## config.mk

```make
export PLATFORM = ihp-sg13g2
export DESIGN_NAME = gpio_link_slave
export DESIGN_NICKNAME = d
export VERILOG_FILES = /design/src/rtl/gpio_link_slave.sv
export SDC_FILE = /design/constraint.sdc
export NUM_CORES = 1
export LEC_CHECK = 0
export BUFFER_PORTS_ARGS = -buffer_cell sg13g2_buf_2
export CAP_MARGIN = 20
export CORE_MARGIN = 22
export CORE_UTILIZATION = 35
export CTS_BUF_LIST = sg13g2_buf_8
export DETAILED_ROUTE_END_ITERATION = 7
export GPL_TIMING_DRIVEN = 0
export SLEW_MARGIN = 40
export SYNTH_ARGS = -nofsm -noshare
export SYNTH_HDL_FRONTEND = slang
export SYNTH_SLANG_ARGS = --single-unit
```

## constraint.sdc

```tcl
create_clock -name ppm_clk -period 1.36 [get_ports ppm_clk]
set_input_delay 0.068 -clock ppm_clk [delete_from_list [all_inputs] [get_ports ppm_clk]]
set_output_delay 0.068 -clock ppm_clk [all_outputs]
set_load 0.02 [all_outputs]
```

## src/rtl/gpio_link_slave.sv

```systemverilog
// gpio_link_slave: fabric-side responder for the MCU high-bank GPIO serial link.
// The MCU bit-bangs an SPI-like framed byte stream. It is oversampled on ppm_clk,
// received bytes go to fabric, and fabric bytes are shifted back on MISO.
//
// Ports:
//   ppm_clk, rst            sole clock, asynchronous active-high reset
//   gpio_h0_out             link SCK from the MCU
//   gpio_h0_oe_n            link CS_N from the MCU (low = frame active)
//   gpio_h1_out             link MOSI from the MCU
//   gpio_h1_oe_n            unused tie-off
//   gpio_h0_in              registered copy of tx_valid (TX-available flag)
//   gpio_h1_in              link MISO to the MCU (1 while idle)
//   rx_data, rx_valid       received byte, MSB first, with a one-cycle valid pulse
//   tx_data, tx_valid       next byte to return to the MCU
//   tx_ready / tx_under     one-cycle pulse per TX load: consumed / nothing available
//   frame_abort             one-cycle pulse when CS_N rises with a partial byte
//   rx_perr                 parity error pulse (GPIO_LINK_PARITY_EN builds only)
//
// Build option: define GPIO_LINK_PARITY_EN for 9-bit frames with an odd-parity bit.

module gpio_link_slave (
  input  logic       ppm_clk,
  input  logic       rst,
  input  logic       gpio_h0_out,
  input  logic       gpio_h0_oe_n,
  input  logic       gpio_h1_out,
  input  logic       gpio_h1_oe_n,
  output logic       gpio_h0_in,
  output logic       gpio_h1_in,
  output logic [7:0] rx_data,
  output logic       rx_valid,
  input  logic [7:0] tx_data,
  input  logic       tx_valid,
  output logic       tx_ready,
  output logic       tx_under,
  output logic       frame_abort
`ifdef GPIO_LINK_PARITY_EN
  ,
  output logic       rx_perr
`endif
);

  localparam logic [1:0] ST_IDLE   = 2'd0;
  localparam logic [1:0] ST_SHIFT  = 2'd1;
`ifdef GPIO_LINK_PARITY_EN
  localparam logic [1:0] ST_PARITY = 2'd2;
`endif

  logic       r_sck_s1, r_sck_s2, r_sck_d;
  logic       r_cs_s1, r_cs_s2, r_cs_d;
  logic       r_mosi_s1, r_mosi_s2;
  logic [1:0] r_fill;
  logic       r_armed;
  logic [1:0] r_state;
  logic [2:0] r_cnt;
  logic [7:0] r_rx_sh;
  logic [7:0] r_tx_sh;
  logic       r_miso;
  logic       r_tx_avail;
  logic [7:0] r_rx_data;
  logic       r_rx_valid, r_tx_ready, r_tx_under, r_abort;
`ifdef GPIO_LINK_PARITY_EN
  logic       r_tx_par;
  logic       r_perr;
  logic       w_par_drive;
  logic       w_perr;
`endif

  logic       w_sck_rise, w_sck_fall, w_cs_rise, w_cs_fall;
  logic [7:0] w_rx_byte, w_rx_out, w_load_byte;
  logic [1:0] w_state_d;
  logic       w_load, w_rx_shift, w_tx_shift, w_rx_done, w_abort;
  logic       w_unused;

  assign w_unused    = gpio_h1_oe_n;
  assign w_sck_rise  = r_sck_s2 & ~r_sck_d;
  assign w_sck_fall  = ~r_sck_s2 & r_sck_d;
  assign w_cs_rise   = r_cs_s2 & ~r_cs_d;
  assign w_cs_fall   = ~r_cs_s2 & r_cs_d;
  assign w_rx_byte   = {r_rx_sh[6:0], r_mosi_s2};
  assign w_load_byte = tx_valid ? tx_data : 8'h00;
`ifdef GPIO_LINK_PARITY_EN
  // The full byte already sits in the shifter when the parity bit arrives.
  assign w_rx_out = r_rx_sh;
`else
  assign w_rx_out = w_rx_byte;
`endif

  always_comb begin
    w_state_d  = r_state;
    w_load     = 1'b0;
    w_rx_shift = 1'b0;
    w_tx_shift = 1'b0;
    w_rx_done  = 1'b0;
    w_abort    = 1'b0;
`ifdef GPIO_LINK_PARITY_EN
    w_par_drive = 1'b0;
    w_perr      = 1'b0;
`endif
    case (r_state)
      ST_IDLE: begin
        // Only a falling edge seen after a genuine high level starts a frame.
        if (w_cs_fall && r_armed) begin
          w_state_d = ST_SHIFT;
          w_load    = 1'b1;
        end
      end
      ST_SHIFT: begin
        if (w_cs_rise) begin
          w_state_d = ST_IDLE;
          w_abort   = (r_cnt != 3'd0);
        end else if (w_sck_rise) begin
          w_rx_shift = 1'b1;
          if (r_cnt == 3'd7) begin
`ifdef GPIO_LINK_PARITY_EN
            w_state_d = ST_PARITY;
`else
            w_rx_done = 1'b1;
            w_load    = 1'b1;
`endif
          end
        end else if (w_sck_fall && r_cnt != 3'd0) begin
          // The falling edge after a byte boundary must not shift the freshly loaded MSB.
          w_tx_shift = 1'b1;
        end
      end
`ifdef GPIO_LINK_PARITY_EN
      ST_PARITY: begin
        if (w_cs_rise) begin
          w_state_d = ST_IDLE;
          w_abort   = 1'b1;
        end else if (w_sck_rise) begin
          w_state_d = ST_SHIFT;
          w_load    = 1'b1;
          if (^{r_rx_sh, r_mosi_s2}) w_rx_done = 1'b1;
          else                       w_perr    = 1'b1;
        end else if (w_sck_fall) begin
          w_par_drive = 1'b1;
        end
      end
`endif
      default: w_state_d = ST_IDLE;
    endcase
  end

  always_ff @(posedge ppm_clk or posedge rst) begin
    if (rst) begin
      r_sck_s1   <= 1'b1;
      r_sck_s2   <= 1'b1;
      r_sck_d    <= 1'b1;
      r_cs_s1    <= 1'b1;
      r_cs_s2    <= 1'b1;
      r_cs_d     <= 1'b1;
      r_mosi_s1  <= 1'b1;
      r_mosi_s2  <= 1'b1;
      r_fill     <= 2'b00;
      r_armed    <= 1'b0;
      r_state    <= ST_IDLE;
      r_cnt      <= 3'd0;
      r_rx_sh    <= 8'h00;
      r_tx_sh    <= 8'h00;
      r_miso     <= 1'b1;
      r_tx_avail <= 1'b0;
      r_rx_data  <= 8'h00;
      r_rx_valid <= 1'b0;
      r_tx_ready <= 1'b0;
      r_tx_under <= 1'b0;
      r_abort    <= 1'b0;
`ifdef GPIO_LINK_PARITY_EN
      r_tx_par   <= 1'b0;
      r_perr     <= 1'b0;
`endif
    end else begin
      r_sck_s1   <= gpio_h0_out;
      r_sck_s2   <= r_sck_s1;
      r_sck_d    <= r_sck_s2;
      r_cs_s1    <= gpio_h0_oe_n;
      r_cs_s2    <= r_cs_s1;
      r_cs_d     <= r_cs_s2;
      r_mosi_s1  <= gpio_h1_out;
      r_mosi_s2  <= r_mosi_s1;
      // r_cs_s2 holds a real sample only once r_fill is full; until then it is the reset value.
      r_fill     <= {r_fill[0], 1'b1};
      if (r_fill[1] && r_cs_s2) r_armed <= 1'b1;
      r_tx_avail <= tx_valid;
      r_state    <= w_state_d;
      if (w_state_d == ST_IDLE) r_cnt <= 3'd0;
      else if (w_rx_shift)      r_cnt <= r_cnt + 3'd1;
      if (w_rx_shift) r_rx_sh <= w_rx_byte;
      if (w_rx_done)  r_rx_data <= w_rx_out;
      r_rx_valid <= w_rx_done;
      r_tx_ready <= w_load & tx_valid;
      r_tx_under <= w_load & ~tx_valid;
      r_abort    <= w_abort;
      if (w_load)          r_tx_sh <= w_load_byte;
      else if (w_tx_shift) r_tx_sh <= {r_tx_sh[6:0], 1'b0};
`ifdef GPIO_LINK_PARITY_EN
      r_perr <= w_perr;
      if (w_load) r_tx_par <= ~^w_load_byte;
      if (w_state_d == ST_IDLE) r_miso <= 1'b1;
      else if (w_load)          r_miso <= w_load_byte[7];
      else if (w_tx_shift)      r_miso <= r_tx_sh[6];
      else if (w_par_drive)     r_miso <= r_tx_par;
`else
      if (w_state_d == ST_IDLE) r_miso <= 1'b1;
      else if (w_load)          r_miso <= w_load_byte[7];
      else if (w_tx_shift)      r_miso <= r_tx_sh[6];
`endif
    end
  end

  assign gpio_h0_in  = r_tx_avail;
  assign gpio_h1_in  = r_miso;
  assign rx_data     = r_rx_data;
  assign rx_valid    = r_rx_valid;
  assign tx_ready    = r_tx_ready;
  assign tx_under    = r_tx_under;
  assign frame_abort = r_abort;
`ifdef GPIO_LINK_PARITY_EN
  assign rx_perr     = r_perr;
`endif

endmodule
```

==> results of run 1 <==
state kept, by name, summed over array words and instances (netlist names), 2 cells and up:
| signal | cells |
|---|---|
| rx_data | 8 |
| r_rx_sh | 7 |
| r_tx_sh | 7 |
| r_cnt | 3 |
| r_fill | 2 |
cells in the mapped netlist:
cell	count	area, sq um
nor2b_1	4	36.3
nor3_1	1	9.07
tiehi	1	7.26
a21oi_1	4	36.3
and2_1	9	81.6
xnor2_1	1	14.5
mux2_1	25	454
and3_1	3	38.1
a21o_1	2	25.4
buf_2	1	9.07
buf_8	1	23.6
nor2b_2	1	12.7
a221oi_1	1	14.5
buf_4	2	29.0
o21ai_1	10	90.7
nand2_1	3	21.8
nand2b_1	2	18.1
nand3_1	5	45.4
nand4_1	2	21.8
or2_1	1	9.07
inv_1	8	43.5
dfrbpq_1	43	2110
buf_1	2	14.5
nor2_1	4	29.0
per-layer routing:
layer / vias to the layer above / GRT usage (%) / part of all wire (%)
Metal5: - / 0 / 0
Metal4: 0 / 0 / 1.5
Metal1: 611 / - / -
Metal2: 452 / 9.05 / 55
Metal3: 10 / 5.14 / 43
cell usage in the layout, fill, tap and decap left out:
| cell | instances |
|---|---|
| a21o_1 | 2 |
| a21oi_1 | 4 |
| a221oi_1 | 1 |
| and2_1 | 9 |
| and3_1 | 3 |
| buf_1 | 12 |
| buf_2 | 30 |
| buf_4 | 2 |
| buf_8 | 10 |
| dfrbpq_1 | 43 |
| dlygate4sd3_1 | 4 |
| inv_1 | 13 |
| mux2_1 | 25 |
| nand2_1 | 3 |
| nand2b_1 | 2 |
| nand3_1 | 5 |
| nand4_1 | 2 |
| nor2_1 | 4 |
| nor2b_1 | 4 |
| nor2b_2 | 1 |
| nor3_1 | 1 |
| o21ai_1 | 10 |
| or2_1 | 1 |
| tiehi | 1 |
| xnor2_1 | 1 |
area by class of cell:
cell class | count | area (sq um)
buffer | 6 | 76.2
clock buffer | 9 | 212
clock inverter | 5 | 27.2
fill | 541 | 5150
inverter | 8 | 43.5
multi-input combinational | 78 | 958
sequential | 43 | 2110
tie | 1 | 7.26
timing repair buffer | 43 | 401
per-stage QoR:
| stage | std cells | setup WS [ps] | power (uW) |
|---|---|---|---|
| floorplan | 136 | 229 | 2260 |
| global placement | 163 | -32.5 | 2330 |
| detailed placement | 174 | -82.1 | 2350 |
| CTS | 193 | 6.56 | 3170 |
| global route | 193 | 12.0 | 3250 |
| finish | 193 | 91.5 | 3140 |
worst max-delay path, delay by kind of cell, from the launching register on:
kind            cells  cell delay (ps)
compound gates      1              130
buf+inv             2              260
flops               1              180
mux                 2              290
simple gates        2              300
report_power, final:
group          internal [uW]  total, uW  switching, uW
Combinational            173        274            101
Sequential              1970       2060           89.1
Clock                    497        811            314
how the worst min path moves through the flow:
stage,endpoint,slack [ps],cells after the start
after global placement,gpio_h0_in$_DFF_PP0_,170,1
after detailed placement,gpio_h0_in$_DFF_PP0_,170,1
after floorplan,gpio_h0_in$_DFF_PP0_,100,0
final,r_tx_sh[0]$_DFFE_PP0P_,130,3
after CTS,r_tx_sh[0]$_DFFE_PP0P_,120,3
after global routing,r_tx_sh[0]$_DFFE_PP0P_,120,3
logic make-up (layout without fill, tap and decap cells):
logic type / after synthesis / after routing / share of synthesized area, %
XOR/XNOR: 1 / 1 / 0.455
other: 1 / 1 / 0.227
AND/OR/NAND/NOR: 35 / 35 / 10.1
multiplexers: 25 / 25 / 14.2
AO/OA/AOI/OAI: 17 / 17 / 5.23
flip-flops: 43 / 43 / 66.0
buffers and inverters: 14 / 71 / 3.75
timing repair:
action,CTS,global route
gates resized for setup,0,2
setup buffers,1,0
hold buffers,4,0
pin swaps,1,0
endpoints found under the setup margin,4,9
endpoints found under the hold margin,4,0
==> run summary, run 1 <==
Final period util - 93.3%
Full die area - 19500 sq um
Max clock buf depth - 2
Worst R2R End - r_tx_sh[6]$_DFFE_PP0P_
Worst path slowest cell - dfrbpq_1
R2R Path Start - r_sck_d$_DFF_PP1_
Hold violation total from the final report - 0
Die W - 139 um
Cell Pwr Density - 820 nW/um^2
Final design utilization - 42.7%
Hold Startpoint - tx_data[0]
Critical path's most frequent cell - mux2_1
Initial antenna violation count - 0
Drt via density - 5.56
Worst slew margin - 90.0%
Measured slew at the worst slew-check pin - 251 ps
Antenna diodes - 0
Max VDD drop - 0.00661 V
Highest clock rate - 788 MHz
Final hold slack - 130 ps
CP arrival - 1320 ps
Global-route wire length before repair - 7080 um
Static Leakage - 0.345 uW
Register bit total from synthesis - 43
Nets@finish - 205
Tot GR Track Use - 3.42%
1st-iter DRT viols - 27
Worst-path cell chain - nor2b_2 > nand4_1 > o21ai_1 > buf_4 > buf_2 > mux2_1 > mux2_1
Fraction of layout cells with a size suffix above 1 - 22.3%
CP Capture Type - flop
Boundary Pins - 29
Starting density of the core - 35.5%
Syn_nets - 151
DR WL Metal4 - 68 um
Critical path class - reg -> reg
Synth Warn # - 1
Distinct cells, synth - 24
TNS Setup - 0 ps
Core Box Area - 8980 sq um
# Taps - 0
RSZ-0062 raised after global routing - false
H-tree levels - 3
Synth-to-layout area growth - 20.1%
Clk slew on worst S/H paths - 30 ps
Hold Path Class - in -> reg
Largest net degree at the start of global routing - 9
Crit path capture - r_tx_sh[6]$_DFFE_PP0P_
Pins over their fanout limit - 0
Vias in the first global route - 1144
Worst-Skew Late Latency - 170 ps
CTS tree - done
# port buffers - 27
Drt drc - 0
Max-Cap Viols - 0
Cell area after layout - 3830 sq um
Synthesized instance count - 136
Routed Antenna Nets - 0
Fin. max-slew vios - 0
Placed cell area - 3520 sq um
Synth Cell Area - 3190 sq um
Max Fanout on Critical Path - 8
Required @ worst endpoint - 1410 ps
CTS buffer count - 9
Sequential-to-total area share from yosys stat - 66.0%
GRT overflow - 0
Number of cell rows - 25
Clk sinks - 43
Avg WL per Cell - 23.1 um
Critical path launch point type - flop
Via count - 1073
Reg-to-reg slack, setup - 90 ps
Root Driver - buf_8
Reg2Reg Depth - 7
Max stage delay on crit path - 180 ps
Clock skew - 2.24 ps
Tmin final - 1270 ps
Hpwl dp - 3270 um
Metal3 wire length - 1920 um
WL final - 4460 um
Crit path from - r_sck_d$_DFF_PP1_
Routability cong. - 0.484
Routed length on Metal2 - 2470 um
Final setup violating endpoints - 0
Pre-antenna DRT Iters - 4
Die height - 139 um
Outcome - completed
Syn avg cell area - 23.5 sq um
(Power assumes the default switching activity.)
==> run 2, diff against run 1 <==
--- a/config.mk
+++ b/config.mk
@@ -6,8 +6,9 @@
 export NUM_CORES = 1
 export LEC_CHECK = 0
+export ABC_AREA = 1
 export BUFFER_PORTS_ARGS = -buffer_cell sg13g2_buf_2
 export CAP_MARGIN = 20
 export CORE_MARGIN = 22
-export CORE_UTILIZATION = 35
+export CORE_UTILIZATION = 30
 export CTS_BUF_LIST = sg13g2_buf_8
 export DETAILED_ROUTE_END_ITERATION = 7
==> constraint.sdc (replaced) <==
create_clock -name ppm_clk -period 1.36 [get_ports ppm_clk]
set_input_delay 0.204 -clock ppm_clk [delete_from_list [all_inputs] [get_ports ppm_clk]]
set_output_delay 0.204 -clock ppm_clk [all_outputs]
set_load 0.02 [all_outputs]
==> run summary, run 2 <==
Worst path slowest cell - dfrbpq_1
Measured slew at the worst slew-check pin - 225 ps
TNS Setup - 0 ps
Max clock buf depth - 2
Routed length on Metal2 - 2670 um
Top-area cell type share of the netlist area - 68.0%
Top cells by count, synth - dfrbpq_1, nand2_1, inv_1, o21ai_1, nor2_1
Worst Path Buf+Inv - 3
Hold Path Class - in -> reg
Worst slew margin - 91.0%
H-tree levels - 3
Max stage delay on crit path - 230 ps
1st-iter DRT viols - 61
CP Capture Type - flop
Top sig layer - Metal4
Clock share of power - 25.8%
Via count - 1136
Synth Warn # - 1
Internal power - 2580 uW
Top delay family on crit path - simple AND/OR/NAND/NOR gates
CTS buffer count - 9
Avg WL per Cell - 21.3 um
Critical path launch point type - flop
# port buffers - 27
Die height - 146 um
Top_reg_cell synth - dfrbpq_1
Max-Cap Viols - 0
Initial antenna violation count - 0
Global-route wire length before repair - 7270 um
GRT overflow - 0
Synth-to-layout area growth - 18.3%
Main area contributors after synthesis - dfrbpq_1, nand2_1, o21ai_1, inv_1, nor2_1
Max VDD drop - 0.00346 V
Fillcell total - 642
Sw Pwr - 539 uW
Final period util - 88.7%
Reg2Reg Depth - 10
Synthesized instance count - 163
WL final - 4570 um
Root Driver - buf_8
CTS tree - done
Most frequent cells in the layout - dfrbpq_1, buf_2, nand2_1, inv_1, o21ai_1
Vias in the first global route - 1187
Required @ worst endpoint - 1400 ps
Placement Setup Slack - 120 ps
Static Leakage - 0.409 uW
Routability cong. - 0.479
Largest net degree at the start of global routing - 9
Seq pwr share - 65.7%
Starting density of the core - 31.1%
Clock skew - 3.27 ps
Metal3 wire length - 1900 um
Max Fanout on Critical Path - 8
Highest clock rate - 829 MHz
Cell area after layout - 3670 sq um
Synth Cell Area - 3100 sq um
Final setup violating endpoints - 0
Clk slew on worst S/H paths - 30 ps
Fin. max-slew vios - 0
R2R Path Start - r_cnt[0]$_DFFE_PP0P_
Outcome - completed
CP arrival - 1250 ps
Post-synth top area cell - dfrbpq_1
# Taps - 0
Drt drc - 0
Cell Pwr Density - 852 nW/um^2
Critical path's most frequent cell - nand2_2
Tot GR Track Use - 3.16%
Boundary Pins - 29
WHS Path Cells - 2
Die W - 146 um
Reg area - 2110 sq um
Worst-Skew Late Latency - 170 ps
Full die area - 21200 sq um
Pre-antenna DRT Iters - 3
Leading cell type in the layout, fill and taps excluded - dfrbpq_1
Hpwl dp - 3520 um
Syn_nets - 178
Number of cell rows - 26
Antenna diodes - 0
DR WL Metal4 - 5 um
Footprint of the multi-input gates - 815 sq um
Distinct cells, synth - 23
Largest register FFs - 8
Crit path from - r_cnt[0]$_DFFE_PP0P_
Syn avg cell area - 19.0 sq um
Fraction of layout cells with a size suffix above 1 - 22.8%
Hold violation total from the final report - 0
Nets@finish - 227
Drt via density - 5.28
Register bit total from synthesis - 43
Tmin final - 1210 ps
Placed cell area - 3420 sq um
Comb power frac - 8.5%
Final worst slack - 153 ps
Hold Startpoint - gpio_h1_out
# Post-CTS Setup Buffers - 0
Sequential-to-total area share from yosys stat - 68.0%
Routed Antenna Nets - 0
Most frequent cell after synthesis - dfrbpq_1
RSZ-0062 raised after global routing - false
Core Box Area - 9950 sq um
Pins over their fanout limit - 0
Sw frac - 17.3%
Clk sinks - 43
Levels on crit path - 10
Critical path class - reg -> reg
Worst-path cell chain - nand2_2 > nor2_2 > nand3_1 > buf_4 > nand2_2 > inv_4 > buf_2 > nor2b_2 > nand2_1 > a21oi_1
[run 2: cell types whose count changed after synthesis, sizes merged, moves of 6 or more]
| cell | change |
|---|---|
| nand2 | +26 |
| mux2 | -23 |
| inv | +15 |
| nor2 | +10 |
| o21ai | +10 |
| and2 | -9 |
| a21oi | +6 |
[run 2: layer usage]
metal | up-vias | global-route usage (%)
Metal3 | 2 | 4.82
Metal2 | 480 | 8.23
Metal5 | - | 0
Metal4 | 0 | 0
Metal1 | 654 | -
[run 2: power by group through the flow]
stage | Clock [uW] | Sequential [uW] | Combinational, uW
6_report | 805 | 2050 | 265
5_1_grt | 867 | 2070 | 307
4_1_cts | 829 | 2050 | 271
3_5_place_dp | 0 | 2070 | 269
3_3_place_gp | 0 | 2060 | 254
2_1_floorplan | 0 | 2050 | 191
[run 2: layout make-up]
| cell class | instances | share of cell area (%) |
|---|---|---|
| inverters | 23 | 3.66 |
| clock buffers | 9 | 5.79 |
| tie cells | 1 | 0.198 |
| clock inverters | 5 | 0.743 |
| plain buffers | 4 | 0.990 |
| multi-input cells | 92 | 22.2 |
| flip-flops and latches | 43 | 57.5 |
| repair buffers | 38 | 8.91 |
[run 2: final timing paths]
path | to | slack, ps
max | r_tx_sh[1]$_DFFE_PP0P_ | 150
min | r_mosi_s1$_DFF_PP1_ | 140
max reg2reg | r_tx_sh[1]$_DFFE_PP0P_ | 150
min reg2reg | r_mosi_s2$_DFF_PP1_ | 190
max in group asynchronous | r_tx_sh[4]$_DFFE_PP0P_ | 670
min in group asynchronous | r_cnt[2]$_DFFE_PP0P_ | 360
[run 2: through the flow]
stage               std cells  total power (uW)  util, %  hold WS (ps)
floorplan                 163              2240        -           184
global placement          190              2320     33.6           184
detailed placement        201              2340     34.4           184
CTS                       215              3150     36.8           131
global route              215              3240     36.8           127
finish                    215              3120     36.8           141
[run 2: what timing repair did]
| action | CTS | global route |
|---|---|---|
| resized for setup | 0 | 1 |
| hold buffers | 0 | 0 |
| setup endpoints to repair | 0 | 4 |
[run 2: cell families after synthesis]
| group | synth area share, % |
|---|---|
| and+or+nand+nor | 15.7 |
| buffers and inverters | 5.50 |
| DFF | 68.0 |
| muxes | 1.17 |
| AOI/OAI and AO/OA | 9.37 |
| other | 0.234 |
[run 2: worst reg2reg max path, stage delays in order (launching register included)]
cell	delay [ps]
dfrbpq_1	230
nand2_2	90
nor2_2	50
nand3_1	80
buf_4	120
nand2_2	50
inv_4	30
buf_2	120
nor2b_2	130
nand2_1	90
a21oi_1	80
